$ cat config.mk
export PLATFORM = asap7
export DESIGN_NAME = dreg_op_sequencer
export DESIGN_NICKNAME = d
export VERILOG_FILES = /design/src/rtl/dreg_op_sequencer.sv
export SDC_FILE = /design/constraint.sdc
export NUM_CORES = 1
export LEC_CHECK = 0
export BUFFER_PORTS_ARGS = -buffer_cell BUFx2_ASAP7_75t_R
export CAP_MARGIN = 20
export CORE_MARGIN = 1
export CORE_UTILIZATION = 59
export CORNER = WC
export CTS_BUF_LIST = BUFx16f_ASAP7_75t_R
export DETAILED_ROUTE_END_ITERATION = 6
export GPL_TIMING_DRIVEN = 0
export PLACE_DENSITY = 0.95
export SLEW_MARGIN = 20
export SYNTH_ARGS = -nofsm -noshare
export SYNTH_HDL_FRONTEND = slang
export SYNTH_SLANG_ARGS = --single-unit
$ cat constraint.sdc
# times in ps, capacitances in fF
create_clock -name CLK -period 1000 [get_ports CLK]
set_input_delay 200 -clock CLK [delete_from_list [all_inputs] [get_ports CLK]]
set_output_delay 200 -clock CLK [all_outputs]
set_load 2 [all_outputs]
$ cat src/rtl/dreg_op_sequencer.sv
// Sequences one Dd <= Dd op Ds register-file operation through a shared
// 16-bit ALU, chaining the low-half carry into the high half for long ops.
module dreg_op_sequencer #(
   parameter int unsigned SEL_W = 3
) (
   input  logic             CLK,
   input  logic             RESET,
   input  logic             cmd_valid,
   output logic             cmd_ready,
   input  logic [2:0]       cmd_op,
   input  logic [1:0]       cmd_size,
   input  logic [SEL_W-1:0] cmd_src,
   input  logic [SEL_W-1:0] cmd_dst,
   output logic [SEL_W-1:0] dreg_sel_a,
   output logic [SEL_W-1:0] dreg_sel_b,
   input  logic [31:0]      rd_a,
   input  logic [31:0]      rd_b,
   output logic             dreg_set,
   output logic [31:0]      dreg_data,
   output logic [2:0]       alu_op,
   output logic [15:0]      alu_a,
   output logic [15:0]      alu_b,
   output logic             alu_cin,
   input  logic [15:0]      alu_out,
   input  logic             alu_cout,
   output logic             done,
   output logic [3:0]       flags
);

   localparam int unsigned DATA_W = 32;
   localparam int unsigned HALF_W = 16;
   localparam int unsigned OP_W   = 3;
   localparam int unsigned SZ_W   = 2;

   localparam logic [OP_W-1:0] OP_ADD  = 3'd0;
   localparam logic [OP_W-1:0] OP_SUB  = 3'd1;
   localparam logic [OP_W-1:0] OP_MOVE = 3'd5;

   localparam logic [SZ_W-1:0] SZ_BYTE = 2'd0;
   localparam logic [SZ_W-1:0] SZ_WORD = 2'd1;
   localparam logic [SZ_W-1:0] SZ_LONG = 2'd2;

   typedef enum logic [2:0] {
      ST_IDLE  = 3'd0,
      ST_READ  = 3'd1,
      ST_LO    = 3'd2,
      ST_HI    = 3'd3,
      ST_WRITE = 3'd4
   } state_t;

   state_t              state_q, state_d;
   logic [OP_W-1:0]     op_q, op_d;
   logic [SZ_W-1:0]     size_q, size_d;
   logic [DATA_W-1:0]   opa_q, opa_d;
   logic [DATA_W-1:0]   opb_q, opb_d;
   logic [HALF_W-1:0]   res_lo_q, res_lo_d;
   logic                cmd_ready_q, cmd_ready_d;
   logic [SEL_W-1:0]    dreg_sel_a_q, dreg_sel_a_d;
   logic [SEL_W-1:0]    dreg_sel_b_q, dreg_sel_b_d;
   logic                dreg_set_q, dreg_set_d;
   logic [DATA_W-1:0]   dreg_data_q, dreg_data_d;
   logic [OP_W-1:0]     alu_op_q, alu_op_d;
   logic [HALF_W-1:0]   alu_a_q, alu_a_d;
   logic [HALF_W-1:0]   alu_b_q, alu_b_d;
   logic                alu_cin_q, alu_cin_d;
   logic                done_q, done_d;
   logic [3:0]          flags_q, flags_d;
   logic                lo_carry;

   // {N,Z,V,C} on the operand width; a is Dd, b is Ds
   function automatic logic [3:0] calc_flags(input logic [OP_W-1:0]   op,
                                              input logic [SZ_W-1:0]   size,
                                              input logic [DATA_W-1:0] a,
                                              input logic [DATA_W-1:0] b,
                                              input logic [DATA_W-1:0] r,
                                              input logic              c);
      logic sa, sb, sr, z, v, cf;
      sa = a[31];
      sb = b[31];
      sr = r[31];
      z  = (r == 32'h0);
      v  = 1'b0;
      cf = 1'b0;
      case (size)
         SZ_BYTE: begin
            sa = a[7];
            sb = b[7];
            sr = r[7];
            z  = (r[7:0] == 8'h0);
         end
         SZ_WORD: begin
            sa = a[15];
            sb = b[15];
            sr = r[15];
            z  = (r[15:0] == 16'h0);
         end
         default: ;
      endcase
      if (op == OP_ADD) begin
         v  = (sa == sb) && (sr != sa);
         cf = c;
      end else if (op == OP_SUB) begin
         v  = (sa != sb) && (sr != sa);
         cf = c;
      end
      return {sr, z, v, cf};
   endfunction

   // State and registered outputs, synchronous active-low reset
   always_ff @(posedge CLK) begin
      if (!RESET) begin
         state_q      <= ST_IDLE;
         op_q         <= '0;
         size_q       <= '0;
         opa_q        <= '0;
         opb_q        <= '0;
         res_lo_q     <= '0;
         cmd_ready_q  <= 1'b1;
         dreg_sel_a_q <= '0;
         dreg_sel_b_q <= '0;
         dreg_set_q   <= 1'b0;
         dreg_data_q  <= '0;
         alu_op_q     <= '0;
         alu_a_q      <= '0;
         alu_b_q      <= '0;
         alu_cin_q    <= 1'b0;
         done_q       <= 1'b0;
         flags_q      <= '0;
      end else begin
         state_q      <= state_d;
         op_q         <= op_d;
         size_q       <= size_d;
         opa_q        <= opa_d;
         opb_q        <= opb_d;
         res_lo_q     <= res_lo_d;
         cmd_ready_q  <= cmd_ready_d;
         dreg_sel_a_q <= dreg_sel_a_d;
         dreg_sel_b_q <= dreg_sel_b_d;
         dreg_set_q   <= dreg_set_d;
         dreg_data_q  <= dreg_data_d;
         alu_op_q     <= alu_op_d;
         alu_a_q      <= alu_a_d;
         alu_b_q      <= alu_b_d;
         alu_cin_q    <= alu_cin_d;
         done_q       <= done_d;
         flags_q      <= flags_d;
      end
   end

   // Next-state sequencing
   always_comb begin
      state_d = state_q;
      case (state_q)
         ST_IDLE:  if (cmd_valid) state_d = ST_READ;
         ST_READ:  state_d = ST_LO;
         ST_LO:    state_d = (size_q == SZ_LONG) ? ST_HI : ST_WRITE;
         ST_HI:    state_d = ST_WRITE;
         ST_WRITE: state_d = ST_IDLE;
         default:  state_d = ST_IDLE;
      endcase
   end

   // Datapath and next values of the registered outputs
   always_comb begin
      op_d         = op_q;
      size_d       = size_q;
      opa_d        = opa_q;
      opb_d        = opb_q;
      res_lo_d     = res_lo_q;
      cmd_ready_d  = (state_d == ST_IDLE);
      dreg_sel_a_d = dreg_sel_a_q;
      dreg_sel_b_d = dreg_sel_b_q;
      dreg_set_d   = 1'b0;
      dreg_data_d  = dreg_data_q;
      alu_op_d     = alu_op_q;
      alu_a_d      = alu_a_q;
      alu_b_d      = alu_b_q;
      alu_cin_d    = alu_cin_q;
      done_d       = 1'b0;
      flags_d      = flags_q;
      lo_carry     = (size_q == SZ_BYTE) ? alu_out[8] : alu_cout;

      case (state_q)
         ST_IDLE: begin
            if (cmd_valid) begin
               op_d         = (cmd_op > OP_MOVE) ? OP_MOVE : cmd_op;
               size_d       = (cmd_size == 2'd3) ? SZ_LONG : cmd_size;
               dreg_sel_a_d = cmd_src;
               dreg_sel_b_d = cmd_dst;
            end
         end
         ST_READ: begin
            opa_d     = rd_b;
            opb_d     = rd_a;
            alu_op_d  = op_q;
            alu_cin_d = 1'b0;
            if (size_q == SZ_BYTE) begin
               alu_a_d = {8'h00, rd_b[7:0]};
               alu_b_d = {8'h00, rd_a[7:0]};
            end else begin
               alu_a_d = rd_b[15:0];
               alu_b_d = rd_a[15:0];
            end
         end
         ST_LO: begin
            res_lo_d = alu_out;
            if (size_q == SZ_LONG) begin
               alu_a_d   = opa_q[31:16];
               alu_b_d   = opb_q[31:16];
               alu_cin_d = lo_carry;
            end else begin
               dreg_set_d  = 1'b1;
               done_d      = 1'b1;
               dreg_data_d = (size_q == SZ_BYTE) ? {opa_q[31:8], alu_out[7:0]}
                                                 : {opa_q[31:16], alu_out};
               flags_d     = calc_flags(op_q, size_q, opa_q, opb_q,
                                        {16'h0000, alu_out}, lo_carry);
            end
         end
         ST_HI: begin
            dreg_set_d  = 1'b1;
            done_d      = 1'b1;
            dreg_data_d = {alu_out, res_lo_q};
            flags_d     = calc_flags(op_q, size_q, opa_q, opb_q,
                                     {alu_out, res_lo_q}, alu_cout);
         end
         default: ;
      endcase
   end

   assign cmd_ready  = cmd_ready_q;
   assign dreg_sel_a = dreg_sel_a_q;
   assign dreg_sel_b = dreg_sel_b_q;
   assign dreg_set   = dreg_set_q;
   assign dreg_data  = dreg_data_q;
   assign alu_op     = alu_op_q;
   assign alu_a      = alu_a_q;
   assign alu_b      = alu_b_q;
   assign alu_cin    = alu_cin_q;
   assign done       = done_q;
   assign flags      = flags_q;

endmodule

* Word level (Yosys, flattened, before mapping) *
Index checks and enable logic that the tools add are counted.

storage, ports and cells
  register bits = 168
  word-level logic and storage cells = 94

operators by class
  muxes and demuxes = 44
  reduce and logical (&&, ||, !) cells = 18
  equality and inequality tests = 15
  magnitude comparators = 1

operator list
  operator            number
  $mux 16             5
  $pmux 16 s2         2
  $pmux 32 s2         1
  $logic_not 16->1    2
  $logic_not 32->1    1
  $mux 32             1
  $mux 1              21
  $logic_not 8->1     2
  $pmux 1 s2          7
  $pmux 3 s4          1
  $logic_not 3->1     3
  $mux 3              3
  $pmux 4 s2          1
  $eq 3x1->1 const B  2
  $eq 3x2->1 const B  2
  $reduce_and 2->1    3
  $eq 2x2->1 const B  2
  $logic_and 1x1->1   4
  $mux 4              1
  $ne 1x1->1          4
  $ne 2x2->1 const B  2
  $reduce_bool 2->1   2
  $gt 3x3->1 const B  1
  $eq 1x1->1          2
  other kinds (3)     3

* Logic depth before layout (Yosys ltp) *
Gate-level depths: netlist of run 1.

  depth in word-level cells = 10
  gate-level depth with buffers = 9
  mapped depth without buffers = 6

* Least setup slack after synthesis of run 1 *
No wires, ideal clock.

  path kind = input-to-reg
  from = in alu_out[7]
  to = reg flags_q[2] (netlist: flags[2])
  stages = 7
  arrival = 432.1 ps
  path buffers = 1
  required time = 972.7 ps
  slack = 540.6 ps
  path through = OR4x1 -> NOR2x1 -> AO21x1 -> AND4x1 -> OR3x1 -> OA211x2 -> BUFx3

on the way
  longest elaborated chain between the ends = 4
  elaborated cells on any way between the ends = 7
  those cells by class = mux: 4; reduce/logical: 3

RTL lines
  element                                              RTL line    source
  start: declaration                                   24          input logic [15:0] alu_out,
  $logic_not 16->1 or $logic_not 8->1 (tied branches)  81, 95, 89
  $mux 1                                               --
  $mux 4                                               207         if (size_q == SZ_LONG) begin
  $pmux 4 s2 *                                         183         case (state_q)
  end signal: assignment                               146         flags_q <= flags_d;
  end: declaration                                     67          logic [3:0] flags_q, flags_d;

Every way passes the cells marked *; elsewhere a longest branch is shown, timed or not. The select of a mux whose other input is x is not followed.
A chain may end at the register's enable or synchronous reset.

* Final worst setup path of run 1 *
  from = reg state_q[2]
  to = reg flags_q[1] (netlist: flags[1])

on the way
  longest elaborated chain between the ends = 3
  elaborated cells on any way between the ends = 6
  those cells by class = eq/ne: 3; mux: 1; reduce/logical: 2

RTL lines
  element                                                    RTL line  source
  start: declaration                                         51        state_t state_q, state_d;
  start signal: assignment                                   130       state_q <= state_d;
  $eq 3x2->1                                                 183
  $ne 2x2->1 (no line) or $reduce_bool 2->1 (tied branches)  --
  $reduce_and 2->1 (no line)                                 --

Several ways; a longest one is shown, not always the timed one.

==> results.yml, run 1 <==
power_and_ir_drop:
  p_per_area_nw_per_um2: 3060
  power.internal_mw: 0.304
  power.share.clock: 0.400
  leakage_nw: 1940
  pwr-share-seq: 0.396
  ir_drop_v: 0.00137
  netSwitchingFraction: 0.252
  total_power_mw: 0.409
  pwr-share-comb: 0.203
  switchingPower_mw: 0.103
synth:
  synth_ff_type: "DFFHQNx1"
  synth_top_area_cell: "DFFHQNx1"
  seq_area_frac_synth: 0.386
  synth_nets: 1041
  postSynthCellCount: 946
  async_flop_share: 0
  synth_area_um2: 111
  synth-seq-cells: 147
  synth_area_leaders: "DFFHQNx1, OA211x2, BUFx2, NAND2x1, INVx1"
  netlist.area_leader.share: 0.386
  synth_area_per_cell_um2: 0.117
  synthDistinctLibCells: 24
  synth-warning-count: 1
routing:
  drt_iter0_markers: 245
  drt_pass1_iterations: 4
  vias: 8696
  drt-total-wl_um: 2630
  wl_per_cell_um: 2.10
  via_per_inst: 6.94
  remaining_drc_errors: 0
  ant_nets: 0
placed_design:
  dp.final_hpwl_um: 2000
  dpl_cell_area_um2: 127
  place_ws_ps: 489
  gp_congestion: 0.610
  portBuffers: 175
timing:
  relSlewSlack: 0.694
  fmaxAchievable_ghz: 2.15
  tns_ps: 0
  slew_viol_final: 0
  finClkSkew_ps: 7.07
  min_period_ps: 465
  finalSetupViolCount: 0
  rsz0062_at_grt: "false"
  tightestPinTransition_ps: 98.0
  timing.final.crit_share: 0.465
  finalHoldViolations: 0
  setup_ws_ps: 535
worst_setup_path:
  cp-end-kind: "register"
  crit_required_ps: 1059
  crit_type: "reg -> reg"
  rr_worst_depth: 7
  critPathLaunchType: "register"
  r2r-end: "flags[1]$_SDFFE_PN0P_"
  r2r-start: "state_q[2]$_SDFF_PN0_"
  cp_max_fo: 10
  r2r_setup_slack_ps: 535
  arrival_ps: 524
clocking:
  cts_root_buffer: "BUFx16f"
  clk_latency_ps: 83
  cts.repair.resized: 0
  clkTransAtPathRegs_ps: 16
  tritoncts: "built"
  cts_hold_buf: 0
  cts_sinks: 147
  cts_buffers: 17
  cts_setup_buffers: 0
  h-tree-depth: 4
  cts_buffer_depth: 2
global_route:
  top_usage_layer: "M2"
  grt_max_degree: 17
  grt_overflow: 0
  grt_use_total: 0.131
  grtUsagem4: 0.0481
  grt_pass1_vias: 8188
  grt_pass1_wl_um: 4050
  grtUsagem3: 0.266
  grtUsagem2: 0.275
worst_hold_path:
  worstHoldPathCells: 3
  hp-class: "reg -> reg"
  min_from: "flags[1]$_SDFFE_PN0P_"
  hold_path_end: "flags[1]$_SDFFE_PN0P_"
cells_and_area:
  drive_gt1_frac: 0.552
  n_antenna_cell: 0
  fin_area_um2: 134
  finalNetCount: 1235
  area_growth_syn_to_layout_pct: 20.3
  fillers: 883
die:
  die_h_um: 15.7
  die_w_um: 15.7
  rows: 50
  initial_utilization: 0.602
  core_area_um2: 184
  die-area_um2: 247
  io_pins: 176
flow_run:
  maxCapViolCount: 0
status:
  outcome: "finished, final reports clean"
area by class of cell:
| type | count | area [um^2] | area share |
|---|---|---|---|
| plain buffers | 204 | 15.7 | 0.118 |
| clock buffers | 19 | 6.09 | 0.0456 |
| clock inverters | 13 | 0.802 | 0.00600 |
| inverters | 109 | 4.80 | 0.0359 |
| multi-input cells | 486 | 47.6 | 0.357 |
| flip-flops and latches | 147 | 42.9 | 0.321 |
| well taps | 100 | 2.92 | 0.0218 |
| repair buffers | 175 | 12.8 | 0.0955 |
worst max-delay path, cell delays in order, from the launching register on:
cell	delay [ps]
DFFHQNx1	113
INVx2	33
OR3x2	72
BUFx6f	40
OA211x2	59
AOI21x1	33
AND4x1	54
AO211x2	35
registers in the layout, indices dropped and copies added (netlist names), 4 cells and up:
register and cells:
alu_a 16, opb_q 18, res_lo_q 16, flags 4
opa_q 25, alu_b 16, dreg_data 32
how the worst max path moves through the flow:
stage	startpoint	end	slack (ps)	cells past startpoint
6_report	state_q[2]$_SDFF_PN0_	flags[1]$_SDFFE_PN0P_	535	7
5_1_grt	state_q[2]$_SDFF_PN0_	flags[1]$_SDFFE_PN0P_	522	7
4_1_cts	state_q[2]$_SDFF_PN0_	flags[1]$_SDFFE_PN0P_	540	7
3_5_place_dp	alu_out[7]	flags[2]$_SDFFE_PN0P_	489	8
3_3_place_gp	alu_out[7]	flags[2]$_SDFFE_PN0P_	490	8
2_1_floorplan	alu_out[7]	flags[2]$_SDFFE_PN0P_	541	7
cells by family after synthesis:
kind of cell / Yosys count / synth area share
AND/OR/NAND/NOR: 289 / 0.230
flip-flops: 147 / 0.386
AO/OA/AOI/OAI: 197 / 0.199
buffers and inverters: 313 / 0.185
Yosys cell counts, drive strengths merged (7+ instances only):
cell,count
AND2,49
AND3,25
AND4,7
AO21,35
AOI21,7
BUF,204
DFFHQN,147
INV,109
NAND2,91
NOR2,43
OA211,149
OR2,23
OR3,44
stage by stage:
stage | util | cells | hold slack (ps)
floorplan | - | 946 | 123
global placement | 0.687 | 1221 | 118
detailed placement | 0.687 | 1221 | 118
CTS | 0.724 | 1253 | 120
global route | 0.724 | 1253 | 126
finish | 0.724 | 1253 | 121
metal layers:
metal  routed length, um  part of all wire  up-vias
M1                     -                 -     3374
M2                   866              0.33     4477
M3                  1230              0.47      729
M4                   384              0.15      114
M5                   148             0.056        2
M6                     0                 0        0
M7                     0                 0        -
power groups by stage:
stage | registers [mW] | clock network, mW | logic (mW)
6_report | 0.162 | 0.164 | 0.0833
3_5_place_dp | 0.166 | 0 | 0.0823
3_3_place_gp | 0.165 | 0 | 0.0813
2_1_floorplan | 0.164 | 0 | 0.0629
5_1_grt | 0.163 | 0.169 | 0.0870
4_1_cts | 0.162 | 0.164 | 0.0830
cells in the final DEF (no fill, tap or decap):
cell	instances
OR2x2	23
INVx3	3
AOI21x1	7
OA21x2	3
OR4x1	4
NOR2x1	43
INVx2	8
AND4x1	7
DFFHQNx1	147
AO211x2	1
AO21x1	35
AND2x2	49
BUFx3	38
INVx1	110
NAND2x1	91
INVx5	1
BUFx4f	2
BUFx2	336
AND3x1	25
AND5x1	3
BUFx6f	3
OR3x1	43
OA211x2	149
OR3x2	1
BUFx16f	19
OA222x2	1
OAI21x1	1
(Power assumes the default switching activity.)
==> inputs of run 2 (changes only) <==
--- a/config.mk
+++ b/config.mk
@@ -5,15 +5,16 @@
 export SDC_FILE = /design/constraint.sdc
 export NUM_CORES = 1
 export LEC_CHECK = 0
+export ABC_AREA = 1
 export BUFFER_PORTS_ARGS = -buffer_cell BUFx2_ASAP7_75t_R
 export CAP_MARGIN = 20
 export CORE_MARGIN = 1
-export CORE_UTILIZATION = 59
+export CORE_UTILIZATION = 51
 export CORNER = WC
 export CTS_BUF_LIST = BUFx16f_ASAP7_75t_R
 export DETAILED_ROUTE_END_ITERATION = 6
 export GPL_TIMING_DRIVEN = 0
-export PLACE_DENSITY = 0.95
+export PLACE_DENSITY = 0.88
 export SLEW_MARGIN = 20
 export SYNTH_ARGS = -nofsm -noshare
 export SYNTH_HDL_FRONTEND = slang
==> constraint.sdc (replaced) <==
# times in ps, capacitances in fF
create_clock -name CLK -period 400 [get_ports CLK]
set_input_delay 80 -clock CLK [delete_from_list [all_inputs] [get_ports CLK]]
set_output_delay 80 -clock CLK [all_outputs]
set_load 2 [all_outputs]
==> run 2 against run 1 <==
  * Core utilization shrank 8.9 points
  * Clock-buffer cell count shrank 1
  * Design area shrank 1.5%
  * Sequential cell count unchanged
  * Worst setup slack got worse by 530 ps
  * Synthesized cell count is 5.3% lower
  * Global-route usage fell by 1.8 points
  * Sequential power up 150%
==> results.yml, run 2 <==
status:
  outcome: "finished, final reports clean"
worst_setup_path:
  cp_max_fo: 10
  crit_type: "reg -> reg"
  critPathLaunchType: "register"
  arrival_ps: 457
  cp-end-kind: "register"
  crit_required_ps: 460
synth:
  synth_ff_type: "DFFHQNx1"
  synth_top_area_cell: "DFFHQNx1"
  synthTopCellsByCount: "OA21x2, DFFHQNx1, INVx1"
  synth_area_leaders: "DFFHQNx1, OA21x2, AO21x1, INVx1, AOI21x1"
  async_flop_share: 0
  netlist.area_leader.share: 0.398
  synth.most_common_cell: "OA21x2"
  synth-seq-cells: 147
  synthDistinctLibCells: 26
  synth-warning-count: 1
  synth_area_um2: 108
  postSynthCellCount: 896
  seq_area_frac_synth: 0.398
  synth_nets: 991
  synth_area_per_cell_um2: 0.120
die:
  initial_utilization: 0.521
  core_area_um2: 207
  die_w_um: 16.5
  io_pins: 176
  die-area_um2: 274
  die_h_um: 16.5
  rows: 53
timing:
  min_period_ps: 396
  slew_viol_final: 0
  fmaxAchievable_ghz: 2.52
  relSlewSlack: 0.746
  tightestPinTransition_ps: 81.2
  tns_ps: 0
  finClkSkew_ps: 6.74
  finalHoldViolations: 0
  timing.final.crit_share: 0.991
  finalSetupViolCount: 0
  holdWs_ps: 35.3
  rsz0062_at_grt: "true"
cells_and_area:
  layout_commonest_cell: "BUFx2"
  area_growth_syn_to_layout_pct: 22.1
  drive_gt1_frac: 0.470
  finalNetCount: 1191
  mostFrequentLayoutCells: "BUFx2, OA21x2, INVx1, DFFHQNx1, AO21x1"
  largest_reg_flops: 32
  fillers: 1073
  n_antenna_cell: 0
routing:
  drt_pass1_iterations: 4
  drt-total-wl_um: 2570
  ant_nets: 0
  drt_iter0_markers: 107
  via_per_inst: 6.90
  vias: 8378
  remaining_drc_errors: 0
  wl_per_cell_um: 2.12
clocking:
  h-tree-depth: 4
  cts_buffer_depth: 2
  cts_sinks: 147
  cts_buffers: 17
  clk_latency_ps: 82
  clkTransAtPathRegs_ps: 17
  cts_hold_buf: 0
  tritoncts: "built"
  cts_root_buffer: "BUFx16f"
placed_design:
  gp_congestion: 0.576
  portBuffers: 175
  dp.final_hpwl_um: 1990
flow_run:
  maxCapViolCount: 0
power_and_ir_drop:
  total_power_mw: 1.02
  ir_drop_v: 0.00374
  p_per_area_nw_per_um2: 7760
  leakage_nw: 1850
global_route:
  grt_use_total: 0.113
  grt_overflow: 0
  grt_pass1_wl_um: 3940
  grt_pass1_vias: 7679
  grt_max_degree: 17
worst_hold_path:
  hp-class: "in -> reg"
==> run 2: cell count changes after synthesis, moves of 41 or more <==
cell	delta
OA21x2	+183
AO21x1	+60
OA211x2	-128
BUFx2	-107
OR3x1	-41
AND2x2	-45
==> run 2: power by group <==
part | leakage (nW) | total, mW | switching [mW] | internal [mW]
clock | 139 | 0.398 | 0.149 | 0.248
combinational | 1320 | 0.221 | 0.106 | 0.113
sequential | 393 | 0.402 | 0.0147 | 0.387
==> run 2: final cells by class <==
| type | count | area, um^2 | share of cell area |
|---|---|---|---|
| tap | 106 | 3.09 | 0.0235 |
| inverter | 151 | 6.77 | 0.0514 |
| multi-input combinational | 512 | 50.5 | 0.383 |
| sequential | 147 | 42.9 | 0.326 |
| timing repair buffer | 181 | 13.4 | 0.102 |
| clock inverter | 14 | 0.889 | 0.00676 |
| clock buffer | 18 | 5.77 | 0.0439 |
| buffer | 86 | 8.40 | 0.0638 |
==> run 2: kinds of logic after synthesis <==
kind of cell           Yosys count  synth area share
AND/OR/NAND/NOR                158             0.134
flip-flops                     147             0.398
buffers and inverters          237             0.135
AO/OA/AOI/OAI                  354             0.333
==> run 2: path summary, 6_finish.rpt <==
| kind | startpoint | endpoint | slack, ps | cells after the start |
|---|---|---|---|---|
| worst max-delay path | state_q[1]$_SDFF_PN0_ | dreg_data[31]$_SDFFE_PN0P_ | 4 | 8 |
| worst min-delay path | rd_a[25] | opb_q[25]$_SDFFE_PN0P_ | 35 | 2 |
| worst max register to register | state_q[1]$_SDFF_PN0_ | dreg_data[31]$_SDFFE_PN0P_ | 4 | 8 |
| worst min register to register | alu_op[2]$_SDFFE_PN0P_ | alu_op[2]$_SDFFE_PN0P_ | 79 | 1 |
==> run 2: worst max-delay path: stages, from the launching register on <==
cell and delay [ps]:
DFFHQNx1 88, INVx2 24, AND3x4 51, AND2x4 39, INVx2 15, NAND2x2 30
BUFx3 53, OA21x2 41, OA21x2 31
==> run 2: per-stage QoR <==
| stage | worst slack [ps] | instances | instance area, um^2 | utilization |
|---|---|---|---|---|
| 6_report | 3.73 | 1215 | 132 | 0.636 |
| 5_1_grt | -5.37 | 1215 | 132 | 0.636 |
| 4_1_cts | -0.0363 | 1209 | 130 | 0.630 |
| 3_5_place_dp | -14.8 | 1177 | 124 | 0.597 |
| 3_3_place_gp | -12.2 | 1177 | 124 | 0.597 |
| 2_1_floorplan | 25.3 | 896 | 108 | - |
==> run 2: per-layer routing <==
layer | routed length [um] | global-route usage | vias up
M1 | - | - | 3289
M2 | 943 | 0.256 | 4401
M3 | 1240 | 0.221 | 568
M4 | 285 | 0.0409 | 120
M5 | 108 | 0.0352 | 0
M6 | 0 | 0 | 0
M7 | 0 | 0 | -
==> run 2: what timing repair did <==
action | 4_1_cts | 5_1_grt
pin swaps | 1 | 2
endpoints found under the setup margin | 41 | 91
cloned | 0 | 1
resized for setup | 5 | 17
setup buffers | 0 | 5
